`src/rtl/ctrl_pkg.sv`:
```
// Shared opcode encodings, FSM state type and fixed decode constants
// for the pipelined control unit.
package ctrl_pkg;

    localparam logic [3:0] OP_WRALL = 4'b1000;
    localparam logic [3:0] OP_DIRV  = 4'b1001;
    localparam logic [3:0] OP_LOAD  = 4'b1010;
    localparam logic [3:0] OP_STORE = 4'b1011;
    localparam logic [3:0] OP_SHIFT = 4'b1100;
    localparam logic [3:0] OP_JMP   = 4'b1101;
    localparam logic [3:0] OP_NOP   = 4'b1110;
    localparam logic [3:0] OP_EOP   = 4'b1111;

    localparam logic [3:0] ALU_SEL_NOP = 4'b0111;

    typedef enum logic [1:0] {
        RUN    = 2'd0,
        SQUASH = 2'd1,
        DRAIN  = 2'd2,
        HALTED = 2'd3
    } state_t;

endpackage

```
`src/rtl/control_decode.sv`:
```
// Purely combinational opcode decoder; produces the control word that the
// pipeline register captures when an instruction is accepted.
module control_decode
    import ctrl_pkg::*;
#(
    parameter int CFG_W = 2
) (
    input  logic [3:0]       i_op,
    input  logic             i_ctrl,
    input  logic [CFG_W-1:0] i_re_config,
    output logic [CFG_W-1:0] o_reg_wr,
    output logic             o_mem_wr,
    output logic             o_wr_bk_sel,
    output logic             o_ctrl_sel,
    output logic             o_jmp,
    output logic             o_eop,
    output logic [1:0]       o_dir_val,
    output logic [3:0]       o_alu_sel
);

    logic w_is_wrall;
    logic w_is_dirv;
    logic w_is_load;
    logic w_is_store;
    logic w_is_shift;
    logic w_is_jmp;
    logic w_is_nop;
    logic w_is_eop;
    logic w_no_wb;

    assign w_is_wrall = (i_op == OP_WRALL);
    assign w_is_dirv  = (i_op == OP_DIRV);
    assign w_is_load  = (i_op == OP_LOAD);
    assign w_is_store = (i_op == OP_STORE);
    assign w_is_shift = (i_op == OP_SHIFT);
    assign w_is_jmp   = (i_op == OP_JMP);
    assign w_is_nop   = (i_op == OP_NOP);
    assign w_is_eop   = (i_op == OP_EOP);

    // Opcodes that never write back to the register file.
    assign w_no_wb = w_is_store | w_is_jmp | w_is_nop | w_is_eop;

    assign o_reg_wr    = (w_is_wrall ? {CFG_W{1'b1}} : i_re_config) & ~{CFG_W{w_no_wb}};
    assign o_mem_wr    = w_is_store;
    assign o_wr_bk_sel = w_is_load;
    assign o_ctrl_sel  = i_ctrl & ~w_is_nop;
    assign o_jmp       = w_is_jmp;
    assign o_eop       = w_is_eop;
    assign o_dir_val   = {w_is_dirv & i_ctrl, w_is_shift};
    assign o_alu_sel   = w_is_nop ? ALU_SEL_NOP : i_op;

endmodule

```
`src/rtl/control_unit_pipe.sv`:
```
// Single-stage control pipeline: registers decoded controls, squashes slots
// after a jump and drains the pipe to a halt after end-of-program.
module control_unit_pipe
    import ctrl_pkg::*;
#(
    parameter int CFG_W        = 2,
    parameter int JMP_FLUSH    = 2,
    parameter int DRAIN_CYCLES = 4
) (
    input  logic             clk,
    input  logic             rst,
    input  logic             in_valid,
    input  logic [3:0]       op,
    input  logic             ctrl,
    input  logic [CFG_W-1:0] re_config,
    input  logic             stall,
    output logic             out_valid,
    output logic             jmp,
    output logic             eop,
    output logic             ctrl_sel,
    output logic             mem_wr,
    output logic             wr_bk_sel,
    output logic [CFG_W-1:0] reg_wr,
    output logic [3:0]       alu_sel,
    output logic [1:0]       dir_val,
    output logic             fetch_hold,
    output logic             halted
);

    localparam int CNT_MAX = (JMP_FLUSH > DRAIN_CYCLES) ? JMP_FLUSH : DRAIN_CYCLES;
    localparam int CNT_W   = $clog2(CNT_MAX + 1);
    localparam logic [CNT_W-1:0] CNT_JMP   = CNT_W'(JMP_FLUSH);
    localparam logic [CNT_W-1:0] CNT_DRAIN = CNT_W'(DRAIN_CYCLES);
    localparam logic [CNT_W-1:0] CNT_ONE   = CNT_W'(1);

    state_t           r_state;
    state_t           w_state_nxt;
    logic [CNT_W-1:0] r_cnt;
    logic [CNT_W-1:0] w_cnt_nxt;
    logic             w_load;

    logic [CFG_W-1:0] w_reg_wr;
    logic             w_mem_wr;
    logic             w_wr_bk_sel;
    logic             w_ctrl_sel;
    logic             w_jmp;
    logic             w_eop;
    logic [1:0]       w_dir_val;
    logic [3:0]       w_alu_sel;

    logic             r_out_valid;
    logic             r_jmp;
    logic             r_eop;
    logic             r_ctrl_sel;
    logic             r_mem_wr;
    logic             r_wr_bk_sel;
    logic [CFG_W-1:0] r_reg_wr;
    logic [3:0]       r_alu_sel;
    logic [1:0]       r_dir_val;
    logic             r_fetch_hold;
    logic             r_halted;

    control_decode #(.CFG_W(CFG_W)) u_decode (
        .i_op        (op),
        .i_ctrl      (ctrl),
        .i_re_config (re_config),
        .o_reg_wr    (w_reg_wr),
        .o_mem_wr    (w_mem_wr),
        .o_wr_bk_sel (w_wr_bk_sel),
        .o_ctrl_sel  (w_ctrl_sel),
        .o_jmp       (w_jmp),
        .o_eop       (w_eop),
        .o_dir_val   (w_dir_val),
        .o_alu_sel   (w_alu_sel)
    );

    always_comb begin
        w_state_nxt = r_state;
        w_cnt_nxt   = r_cnt;
        w_load      = 1'b0;
        case (r_state)
            RUN: begin
                if (in_valid) begin
                    w_load = 1'b1;
                    if (w_jmp && (JMP_FLUSH > 0)) begin
                        w_state_nxt = SQUASH;
                        w_cnt_nxt   = CNT_JMP;
                    end else if (w_eop) begin
                        w_state_nxt = DRAIN;
                        w_cnt_nxt   = CNT_DRAIN;
                    end
                end
            end
            // Only slots that actually carry an instruction consume the flush budget.
            SQUASH: begin
                if (in_valid) begin
                    if (r_cnt <= CNT_ONE) begin
                        w_state_nxt = RUN;
                        w_cnt_nxt   = '0;
                    end else begin
                        w_cnt_nxt = r_cnt - CNT_ONE;
                    end
                end
            end
            DRAIN: begin
                if (r_cnt <= CNT_ONE) begin
                    w_state_nxt = HALTED;
                    w_cnt_nxt   = '0;
                end else begin
                    w_cnt_nxt = r_cnt - CNT_ONE;
                end
            end
            HALTED: begin
                w_state_nxt = HALTED;
            end
            default: begin
                w_state_nxt = RUN;
                w_cnt_nxt   = '0;
            end
        endcase
    end

    always_ff @(posedge clk) begin
        if (rst) begin
            r_state      <= RUN;
            r_cnt        <= '0;
            r_out_valid  <= 1'b0;
            r_jmp        <= 1'b0;
            r_eop        <= 1'b0;
            r_ctrl_sel   <= 1'b0;
            r_mem_wr     <= 1'b0;
            r_wr_bk_sel  <= 1'b0;
            r_reg_wr     <= '0;
            r_alu_sel    <= '0;
            r_dir_val    <= '0;
            r_fetch_hold <= 1'b0;
            r_halted     <= 1'b0;
        end else if (!stall) begin
            r_state      <= w_state_nxt;
            r_cnt        <= w_cnt_nxt;
            r_out_valid  <= w_load;
            r_jmp        <= w_load & w_jmp;
            r_eop        <= w_load & w_eop;
            r_ctrl_sel   <= w_load & w_ctrl_sel;
            r_mem_wr     <= w_load & w_mem_wr;
            r_wr_bk_sel  <= w_load & w_wr_bk_sel;
            r_reg_wr     <= w_load ? w_reg_wr : '0;
            r_alu_sel    <= w_load ? w_alu_sel : '0;
            r_dir_val    <= w_load ? w_dir_val : '0;
            r_fetch_hold <= (w_state_nxt == DRAIN) || (w_state_nxt == HALTED);
            r_halted     <= (w_state_nxt == HALTED);
        end
    end

    assign out_valid  = r_out_valid;
    assign jmp        = r_jmp;
    assign eop        = r_eop;
    assign ctrl_sel   = r_ctrl_sel;
    assign mem_wr     = r_mem_wr;
    assign wr_bk_sel  = r_wr_bk_sel;
    assign reg_wr     = r_reg_wr;
    assign alu_sel    = r_alu_sel;
    assign dir_val    = r_dir_val;
    assign fetch_hold = r_fetch_hold;
    assign halted     = r_halted;

endmodule

```
`config.mk`:
```
export PLATFORM = asap7
export DESIGN_NAME = control_unit_pipe
export DESIGN_NICKNAME = d
export VERILOG_FILES = /design/src/rtl/ctrl_pkg.sv /design/src/rtl/control_decode.sv /design/src/rtl/control_unit_pipe.sv
export SDC_FILE = /design/constraint.sdc
export NUM_CORES = 1
export LEC_CHECK = 0
export ABC_AREA = 1
export BUFFER_PORTS_ARGS = -buffer_cell BUFx2_ASAP7_75t_R
export CELL_PAD_IN_SITES_DETAIL_PLACEMENT = 2
export CELL_PAD_IN_SITES_GLOBAL_PLACEMENT = 2
export CORE_MARGIN = 1
export CORE_UTILIZATION = 31
export CORNER = WC
export DETAILED_ROUTE_END_ITERATION = 16
export PLACE_DENSITY = 0.87
export SYNTH_ARGS = -nofsm -noshare
export SYNTH_HDL_FRONTEND = slang
export SYNTH_SLANG_ARGS = --single-unit
```
`constraint.sdc`:
```
# times in ps, capacitances in fF
create_clock -name clk -period 290 [get_ports clk]
set_input_delay 29 -clock clk [delete_from_list [all_inputs] [get_ports clk]]
set_output_delay 29 -clock clk [all_outputs]
set_load 1 [all_outputs]
```
==> run summary, run 1 <==
Pleak = 279.4 nW
Setup CP Type = flop to flop
global route overflow = 0
Clock Power Share = 21.6%
Synth warnings = 1
wire length on M4 = 23 um
global-route wire length before repair = 618 um
Worst-path clk slew = 52 ps
M3 wire length = 184 um
CTS tree = done
GR Util All Layers = 5.339%
Ant. Diodes = 0
average instance area after synthesis = 0.1176 um^2
maxcap violations = 0
final net count = 203
die area = 92.03 um^2
clk sink count = 20
FF+latch count, synth = 20
M2 Routed Length = 152 um
number of vias per cell = 5.221
Hold Path Origin = op[3]
latest clock arrival within the worst-skew pair = 68 ps
IO Port Bufs = 26
setup slack, reg-to-reg = -21 ps
RSZ-0062 raised after global routing = true
Finished Layout Cells = 244
CP Max Fanout = 4
Slew headroom = 62.17%
# setup viols final = 11
Startpoint Class = flop
CTS root buf = BUFx2
cts bufs inserted = 3
Gate power share = 25.0%
Remaining DRCs = 0
layout cell share with drive strength beyond 1 = 38.42%
gpl congestion = 0.4952
count of cell types in the netlist = 24
synthesized cell area = 17.88 um^2
R2R cell count = 5
VDD IR max = 1.460 mV
failing checks = setup timing
H-tree depth = 1
clk buf depth = 2
Final Max Slew Viols = 0
Final Cell Area = 22.91 um^2
final worst path period share = 107.1%
status = complete, but fails checks
placement row count = 27
largest net degree at the start of global routing = 13
initial DRC count = 20
Post-DP Area = 21.88 um^2
Internal Power = 0.00008784 W
area grow syn2layout = 28.14%
RR Startpoint = r_state[0]
Worst Hold End = alu_sel[3]
CORE AREA = 55.11 um^2
routed via count = 1274
fillcell total = 362
setup TNS = -109.7 ps
Initial Utilization = 32.43%
Worst Max-Slew Pin Slew = 121.1 ps
Critical Path RT = 336 ps
Ports = 27
number of global-route vias before repair = 1329
Hold WC Path Type = input pin to flop
Hold Path Stages = 3
Layout Skew = 5.862 ps
routed wire length = 375 um
post-synthesis cell count = 152
pre-CTS WS = -12.91 ps
Fin. Hold Viols = 0
Routed Antenna Nets = 0
commonest non-fill, non-tap cell in the layout = BUFx2
Die Y = 9.593 um
Die X = 9.593 um
Switch Pwr = 0.00003862 W
hpwl dp = 313.3 um
PwrDens = 5533 nW/um^2
min cycle time layout = 310.7 ps
CP endpoint kind = flop
sequential fraction of the synthesis area = 32.63%
Reg-to-Reg End = r_cnt[2]
most frequent cells in the layout = 34 x BUFx2, 29 x INVx1, 20 x DFFHQNx1
critical path data arrival time = 357 ps
FMAX = 3218 MHz
Placed Cells = 238
WL/cell = 1.537 um
Synth Net Count = 163
Sw Ratio = 30.47%
Pre-antenna DRT Iters = 2
part of the power in registers = 53.4%
Final Worst Setup Slack = -20.73 ps
==> final cells by class <==
type / count / area (um^2) / area share [%]
multi-input combinational: 94 / 10.51 / 45.89
inverter: 34 / 1.633 / 7.129
tap: 54 / 1.575 / 6.875
clock buffer: 3 / 0.2187 / 0.9548
timing repair buffer: 39 / 3.135 / 13.69
sequential: 20 / 5.832 / 25.46
==> state kept, by name (all words and copies together) (netlist names) <==
register / flops
reg_wr: 2
mem_wr: 1
alu_sel: 4
ctrl_sel: 1
jmp: 1
wr_bk_sel: 1
r_state: 2
r_cnt: 3
dir_val: 2
eop: 1
halted: 1
out_valid: 1
==> per-stage QoR <==
stage	util [%]	hold WS, ps	power, W
3_3_place_gp	39.71	81.08	0.00009965
4_1_cts	41.08	0.1600	0.0001270
6_report	41.56	0.6642	0.0001267
5_1_grt	41.56	2.005	0.0001312
3_5_place_dp	39.71	81.26	0.0001002
2_1_floorplan	-	39.56	0.00009094
==> synthesized netlist by cell type, drive strengths merged <==
master | instances | area [um^2]
AND2 | 6 | 0.5249
AND3 | 3 | 0.2624
AND4 | 1 | 0.1021
AO21 | 4 | 0.3499
AO22 | 1 | 0.1312
AOI21 | 18 | 2.100
BUF | 4 | 0.3645
DFFHQN | 20 | 5.832
INV | 34 | 1.575
NAND2 | 23 | 2.304
NAND3 | 6 | 0.9623
NOR2 | 15 | 1.429
OA21 | 6 | 0.6124
OAI21 | 7 | 0.8165
OR2 | 1 | 0.08748
OR4 | 1 | 0.1021
XNOR2 | 1 | 0.1604
XOR2 | 1 | 0.1604
==> cells by family after synthesis <==
kind of cell              share of synthesized area [%]
and+or+nand+nor                                   32.30
buffers and inverters                             10.85
AOI/OAI and AO/OA                                 22.43
DFF                                               32.63
xor gates and xnor gates                          1.794
==> per-layer routing <==
layer	vias up	track usage [%]
M7	-	0
M6	0	0
M5	2	1.334
M4	19	1.870
M3	38	11.51
M2	674	11.06
M1	541	-
==> power by group through the flow <==
| stage | registers [W] | clock network (W) | logic (W) |
|---|---|---|---|
| 2_1_floorplan | 0.0000704 | 0 | 0.0000206 |
| 3_3_place_gp | 0.0000705 | 0 | 0.0000292 |
| 3_5_place_dp | 0.0000705 | 0 | 0.0000297 |
| 4_1_cts | 0.0000677 | 0.0000284 | 0.0000309 |
| 5_1_grt | 0.0000678 | 0.0000298 | 0.0000336 |
| 6_report | 0.0000677 | 0.0000274 | 0.0000317 |
==> worst max-delay path by stage <==
| stage | startpoint | end | depth (start not counted) | slack (ps) |
|---|---|---|---|---|
| 6_report | r_state[0] | r_cnt[2] | 5 | -21 |
| 4_1_cts | r_state[0] | r_cnt[2] | 5 | -20 |
| 5_1_grt | r_state[0] | r_cnt[1] | 6 | -31 |
| 3_3_place_gp | r_state[1] | r_cnt[2] | 7 | -1 |
| 3_5_place_dp | r_state[0] | r_cnt[2] | 5 | -13 |
| 2_1_floorplan | r_state[0] | r_cnt[1] | 5 | -7 |
==> worst max-delay path: stages, from the launching register on <==
cell and delay (ps):
DFFHQNx1 119, NAND2x2 46, AOI21x1 34, NOR2x2 40, OAI21x1 27, AOI21x1 20
==> repair_timing <==
item                                    4_1_cts  5_1_grt
pin swaps                                     2        8
resized for setup                             3        8
endpoints found under the hold margin         1        0
gates cloned                                  0        0
hold buffers                                  1        0
endpoints found under the setup margin       16       17
setup buffers                                 1        1
(Power assumes the default switching activity.)
==> run 2: changes to the inputs <==
CELL_PAD_IN_SITES_DETAIL_PLACEMENT = 1   (was 2)
CELL_PAD_IN_SITES_GLOBAL_PLACEMENT = 1   (was 2)
CORE_UTILIZATION = 39   (was 31)
PLACE_DENSITY = 0.86   (was 0.87)
SYNTH_HIERARCHICAL = 1   (was unset)
SYNTH_MINIMUM_KEEP_SIZE = 0   (was unset)
==> run 2 against run 1 <==
The flow still finishes with violations (setup timing); clock power grew 21%; worst setup slack improved by 16 ps; fmax rose by 5.3%; clock skew up 1.6 ps; die area fell by 13%; total power increased by 0.71%; core utilization increased by 7.2 points; non-clock buffer count grew 1; count of clock-buffer cells in the layout is 1 higher; critical endpoint is now r_cnt[0].
==> run summary, run 2 <==
area grow syn2layout = 20.29%
Largest register FFs = 4
placement row count = 25
status = complete, but fails checks
CTS root buf = BUFx2
GR Util All Layers = 5.972%
Ant. Diodes = 0
Synth warnings = 33
Pleak = 301.5 nW
ys flop type = DFFHQNx1
Layout Skew = 7.458 ps
clk buf depth = 2
WL/cell = 1.485 um
count of cell types in the netlist = 27
largest net degree at the start of global routing = 13
global-route wire length before repair = 602 um
setup slack, reg-to-reg = -5 ps
Yosys top cell by area = DFFHQNx1
latest clock arrival within the worst-skew pair = 69 ps
Worst Hold End = r_cnt[1]
global route overflow = 0
Reg-to-Reg End = r_cnt[0]
Pre-antenna DRT Iters = 2
final worst path period share = 101.8%
clk sink count = 20
Synth Net Count = 157
Placed Cells = 224
CTS tree = done
min cycle time layout = 295.1 ps
M2 Routed Length = 119 um
Worst Max-Slew Pin Slew = 118.0 ps
CORE AREA = 46.66 um^2
Die X = 8.960 um
R2R cell count = 6
Hold WC Path Type = input pin to flop
fillcell total = 335
Fin. Hold Viols = 0
FMAX = 3389 MHz
Worst-path clk slew = 57 ps
area of the multi-input gates = 10.50 um^2
RR Startpoint = r_state[1]
Reg area = 5.832 um^2
number of vias per cell = 5.238
Remaining DRCs = 0
Power, Total = 0.0001276 W
PwrDens = 5616 nW/um^2
Hold Path Stages = 2
CP Max Fanout = 4
area share of the largest cell type after synthesis = 30.86%
synthesized cell area = 18.90 um^2
post-synthesis cell count = 146
Routed Antenna Nets = 0
count leader, synth = DFFHQNx1
M3 wire length = 185 um
top post-synthesis cells by count = 20 x DFFHQNx1, 16 x INVx1, 16 x NOR2x1, 11 x AOI22x1, 11 x NOR2x2
die area = 80.28 um^2
# setup viols final = 3
layout cell share with drive strength beyond 1 = 50.28%
Setup CP Type = flop to flop
failing checks = setup timing
Ports = 27
Finished Layout Cells = 231
most frequent cells in the layout = 40 x BUFx2, 20 x DFFHQNx1, 16 x NOR2x1
FF+latch count, synth = 20
Critical Path RT = 338 ps
H-tree depth = 1
cts bufs inserted = 3
maxcap violations = 0
initial DRC count = 14
number of global-route vias before repair = 1371
Hold Path Origin = rst
Final Worst Setup Slack = -5.078 ps
Die Y = 8.960 um
sequential fraction of the synthesis area = 30.86%
gpl congestion = 0.4840
routed wire length = 343 um
Final Max Slew Viols = 0
Initial Utilization = 40.50%
critical path data arrival time = 343 ps
Slew headroom = 63.13%
FFs w/ async S/R, synth = 0%
IO Port Bufs = 26
hpwl dp = 292.5 um
CP endpoint kind = flop
wire length on M4 = 27 um
VDD IR max = 1.068 mV
RSZ-0062 raised after global routing = true
routed via count = 1210
final net count = 193
Startpoint Class = flop
commonest non-fill, non-tap cell in the layout = BUFx2
synth top area cells = DFFHQNx1 31%, AOI22x1 8.5%, NOR2x2 8.5%
average instance area after synthesis = 0.1294 um^2
[run 2: changes by cell type after synthesis, sizes merged, moves of 6 or more]
cell	change
NOR2	+12
NAND2	-13
AOI22	+11
AOI21	-9
INV	-6
[run 2: kinds of logic after synthesis]
logic type,Yosys count,synth area share (%)
DFF,20,30.86
xor gates and xnor gates,2,1.698
and+or+nand+nor,56,32.95
buffers and inverters,37,14.35
AOI/OAI and AO/OA,31,20.14
[run 2: final cells by class]
cell class	count	share of cell area, %
Multi-Input combinational cell	89	46.18
Sequential cell	20	25.66
Timing Repair Buffer	40	13.53
Inverter	28	6.735
Tap cell	50	6.414
Clock buffer	4	1.475
[run 2: what timing repair did]
item,CTS,global route
pin swaps,1,2
resized for setup,3,2
hold buffers,0,0
setup buffers,1,2
gates cloned,0,0
endpoints found under the setup margin,5,10
[run 2: critical path: stages, from the launching register on]
cell	delay [ps]
DFFHQNx1	98
BUFx6f	38
AND2x4	35
NAND2x2	23
NAND2x2	23
AO21x1	39
NOR2x1	16
[run 2: report_power, final]
part	leakage, nW	switching [W]	internal [W]
Sequential	51.3	0.00000105	0.0000661
Clock	4.71	0.0000200	0.0000132
Combinational	245	0.0000160	0.0000111
Total	302	0.0000370	0.0000904
[run 2: how the worst max path moves through the flow]
| stage | cells after the start | start | endpoint | slack (ps) |
|---|---|---|---|---|
| after floorplan | 6 | r_state[1] | r_cnt[0] | 16 |
| after global placement | 9 | op[0] | r_cnt[0] | -10 |
| after detailed placement | 9 | op[0] | r_cnt[0] | -18 |
| after CTS | 6 | r_state[1] | r_cnt[0] | -4 |
| after global routing | 6 | r_state[1] | r_cnt[0] | -14 |
| final | 6 | r_state[1] | r_cnt[0] | -5 |
[run 2: through the flow]
step / hold slack (ps) / setup WS (ps) / setup TNS [ps] / instance area [um^2] / utilization, %
floorplan: 65.44 / 15.65 / 0 / 18.90 / -
global placement: 94.21 / -10.03 / -14.53 / 21.93 / 47.00
detailed placement: 94.95 / -17.52 / -41.64 / 21.93 / 47.00
CTS: 10.90 / -3.893 / -3.893 / 22.54 / 48.31
global route: 11.09 / -13.73 / -48.44 / 22.73 / 48.72
finish: 11.77 / -5.078 / -5.809 / 22.73 / 48.72
[run 2: metal layers]
metal	share of wire, %	track usage [%]
M6	0	0
M4	7.9	2.308
M7	0	0
M3	54	13.32
M5	2.9	1.703
M2	35	11.40
==> run 3: changes to the inputs <==
ABC_CLOCK_PERIOD_IN_PS = 290   (was unset)
CORE_MARGIN = 1.2   (was 1)
==> run 3 against run 2 <==
The run still ends with setup timing unresolved; count of clock-buffer cells in the layout stayed put; fmax is 0.72% lower; die area is 9.1% higher; worst hold slack better by 0.34 ps; worst setup slack worse by 2.1 ps; clock power hardly changed; wire length is 0.87% lower; via count is 0.41% lower; register-to-register slack worse by 2 ps; first-iteration DRC count is 14% lower; sequential power hardly changed; critical endpoint unchanged; largest cell class unchanged.
==> run summary, run 3 (same netlist as run 2, synthesis figures left out) <==
Routed Antenna Nets = 0
Setup CP Type = flop to flop
Initial Utilization = 40.50%
Startpoint Class = flop
Ant. Diodes = 0
Layout Skew = 5.755 ps
routed wire length = 340 um
area grow syn2layout = 18.28%
pre-CTS WS = -10.76 ps
Final Worst Setup Slack = -7.221 ps
Worst Max-Slew Pin Slew = 122.1 ps
CTS tree = done
cts bufs inserted = 3
gpl congestion = 0.4749
Remaining DRCs = 0
Pleak = 291.6 nW
layout cell share with drive strength beyond 1 = 48.59%
Placed Cells = 223
Slew headroom = 61.85%
routed via count = 1205
CP Max Fanout = 6
# setup viols final = 7
GR Util All Layers = 5.121%
Fin. Hold Viols = 0
crit path cell chain = AND2x4, NAND2x2, NAND2x2, AO21x1, NOR2x1
Finished Core Util = 47.91%
commonest non-fill, non-tap cell in the layout = BUFx2
maxcap violations = 0
slowest stage delay, CP = 121 ps
Largest register FFs = 4
most common cell type on the critical path = NAND2x2
final worst path period share = 102.5%
PwrDens = 5698 nW/um^2
Critical Path RT = 338 ps
RSZ-0062 raised after global routing = true
Worst-path clk slew = 56 ps
setup slack, reg-to-reg = -7 ps
IO Port Bufs = 26
R2R cell count = 5
Hold WC Path Type = input pin to flop
largest net degree at the start of global routing = 13
RR Startpoint = r_state[1]
Hold Path Stages = 2
Power, Total = 0.0001273 W
CP max stage cell = DFFHQNx1
CTS root buf = BUFx2
clk sink count = 20
H-tree depth = 1
Worst Hold End = r_cnt[2]
global route overflow = 0
min cycle time layout = 297.2 ps
Hold Path Origin = rst
hpwl dp = 290.2 um
Pre-antenna DRT Iters = 2
most frequent cells in the layout = 37 x BUFx2, 20 x DFFHQNx1, 16 x INVx1, 16 x NOR2x1
Ports = 27
Final Max Slew Viols = 0
status = complete, but fails checks
die area = 87.61 um^2
CP endpoint kind = flop
Reg-to-Reg End = r_cnt[0]
number of vias per cell = 5.308
placement row count = 25
global-route wire length before repair = 586 um
clk buf depth = 2
VDD IR max = 1.592 mV
Finished Layout Cells = 227
Die X = 9.360 um
CORE AREA = 46.66 um^2
Die Y = 9.360 um
number of global-route vias before repair = 1317
initial DRC count = 12
final net count = 189
failing checks = setup timing
critical path data arrival time = 346 ps
WL/cell = 1.498 um
latest clock arrival within the worst-skew pair = 68 ps
FMAX = 3365 MHz
==> run 3: cell count changes in the layout (fill, tap and decap cells not counted), sizes merged <==
cell / previous run / this run
BUF: 44 / 40
==> run 3: layout make-up <==
class / count / area (um^2)
well taps: 50 / 1.458
repair buffers: 36 / 2.712
multi-input cells: 89 / 10.50
flip-flops and latches: 20 / 5.832
fillers: 324 / 24.30
inverters: 28 / 1.516
clock buffers: 4 / 0.3353
==> run 3: how the worst max path moves through the flow <==
stage / end / cells past startpoint / slack (ps) / from
5_1_grt: r_cnt[0] / 5 / -17 / r_state[1]
2_1_floorplan: r_cnt[0] / 6 / 16 / r_state[1]
3_3_place_gp: r_cnt[0] / 9 / -2 / op[0]
6_report: r_cnt[0] / 5 / -7 / r_state[1]
4_1_cts: r_cnt[0] / 5 / -7 / r_state[1]
3_5_place_dp: r_cnt[0] / 9 / -11 / op[0]
==> run 3: where the power goes <==
group	internal [W]	switching (W)	total, W
clock network	0.0000132	0.0000200	0.0000332
registers	0.0000661	0.00000110	0.0000672
logic	0.0000108	0.0000159	0.0000269
total	0.0000901	0.0000369	0.000127
==> run 3: worst max-delay path, delay by kind of cell, from the launching register on <==
family          cells  cell delay (ps)
flops               1              121
simple gates        4              116
compound gates      1               39
==> run 3: repair_timing <==
item                                   in CTS  in global routing
setup buffers                               0                  0
resized for setup                           4                  0
pin swaps                                   2                  2
hold buffers                                0                  0
setup endpoints to repair                   4                 15
endpoints found under the hold margin       0                  0
==> run 3: per-layer routing <==
layer  GRT usage [%]  vias to the layer above  wire, um
M1                 -                      513         -
M2             9.855                      648       128
M6                 0                        0         0
M7                 0                        -         0
M5            0.7278                        0         5
M4             1.632                        9        18
M3             12.12                       35       188
==> run 3: per-stage QoR <==
step           area [um^2]  TNS [ps]  hold slack [ps]
2_1_floorplan        18.90         0            65.44
3_3_place_gp         21.86    -1.551            95.24
3_5_place_dp         21.86    -14.67            96.57
4_1_cts              22.35    -6.839            10.75
5_1_grt              22.35    -112.0            11.15
6_report             22.35    -17.37            12.12
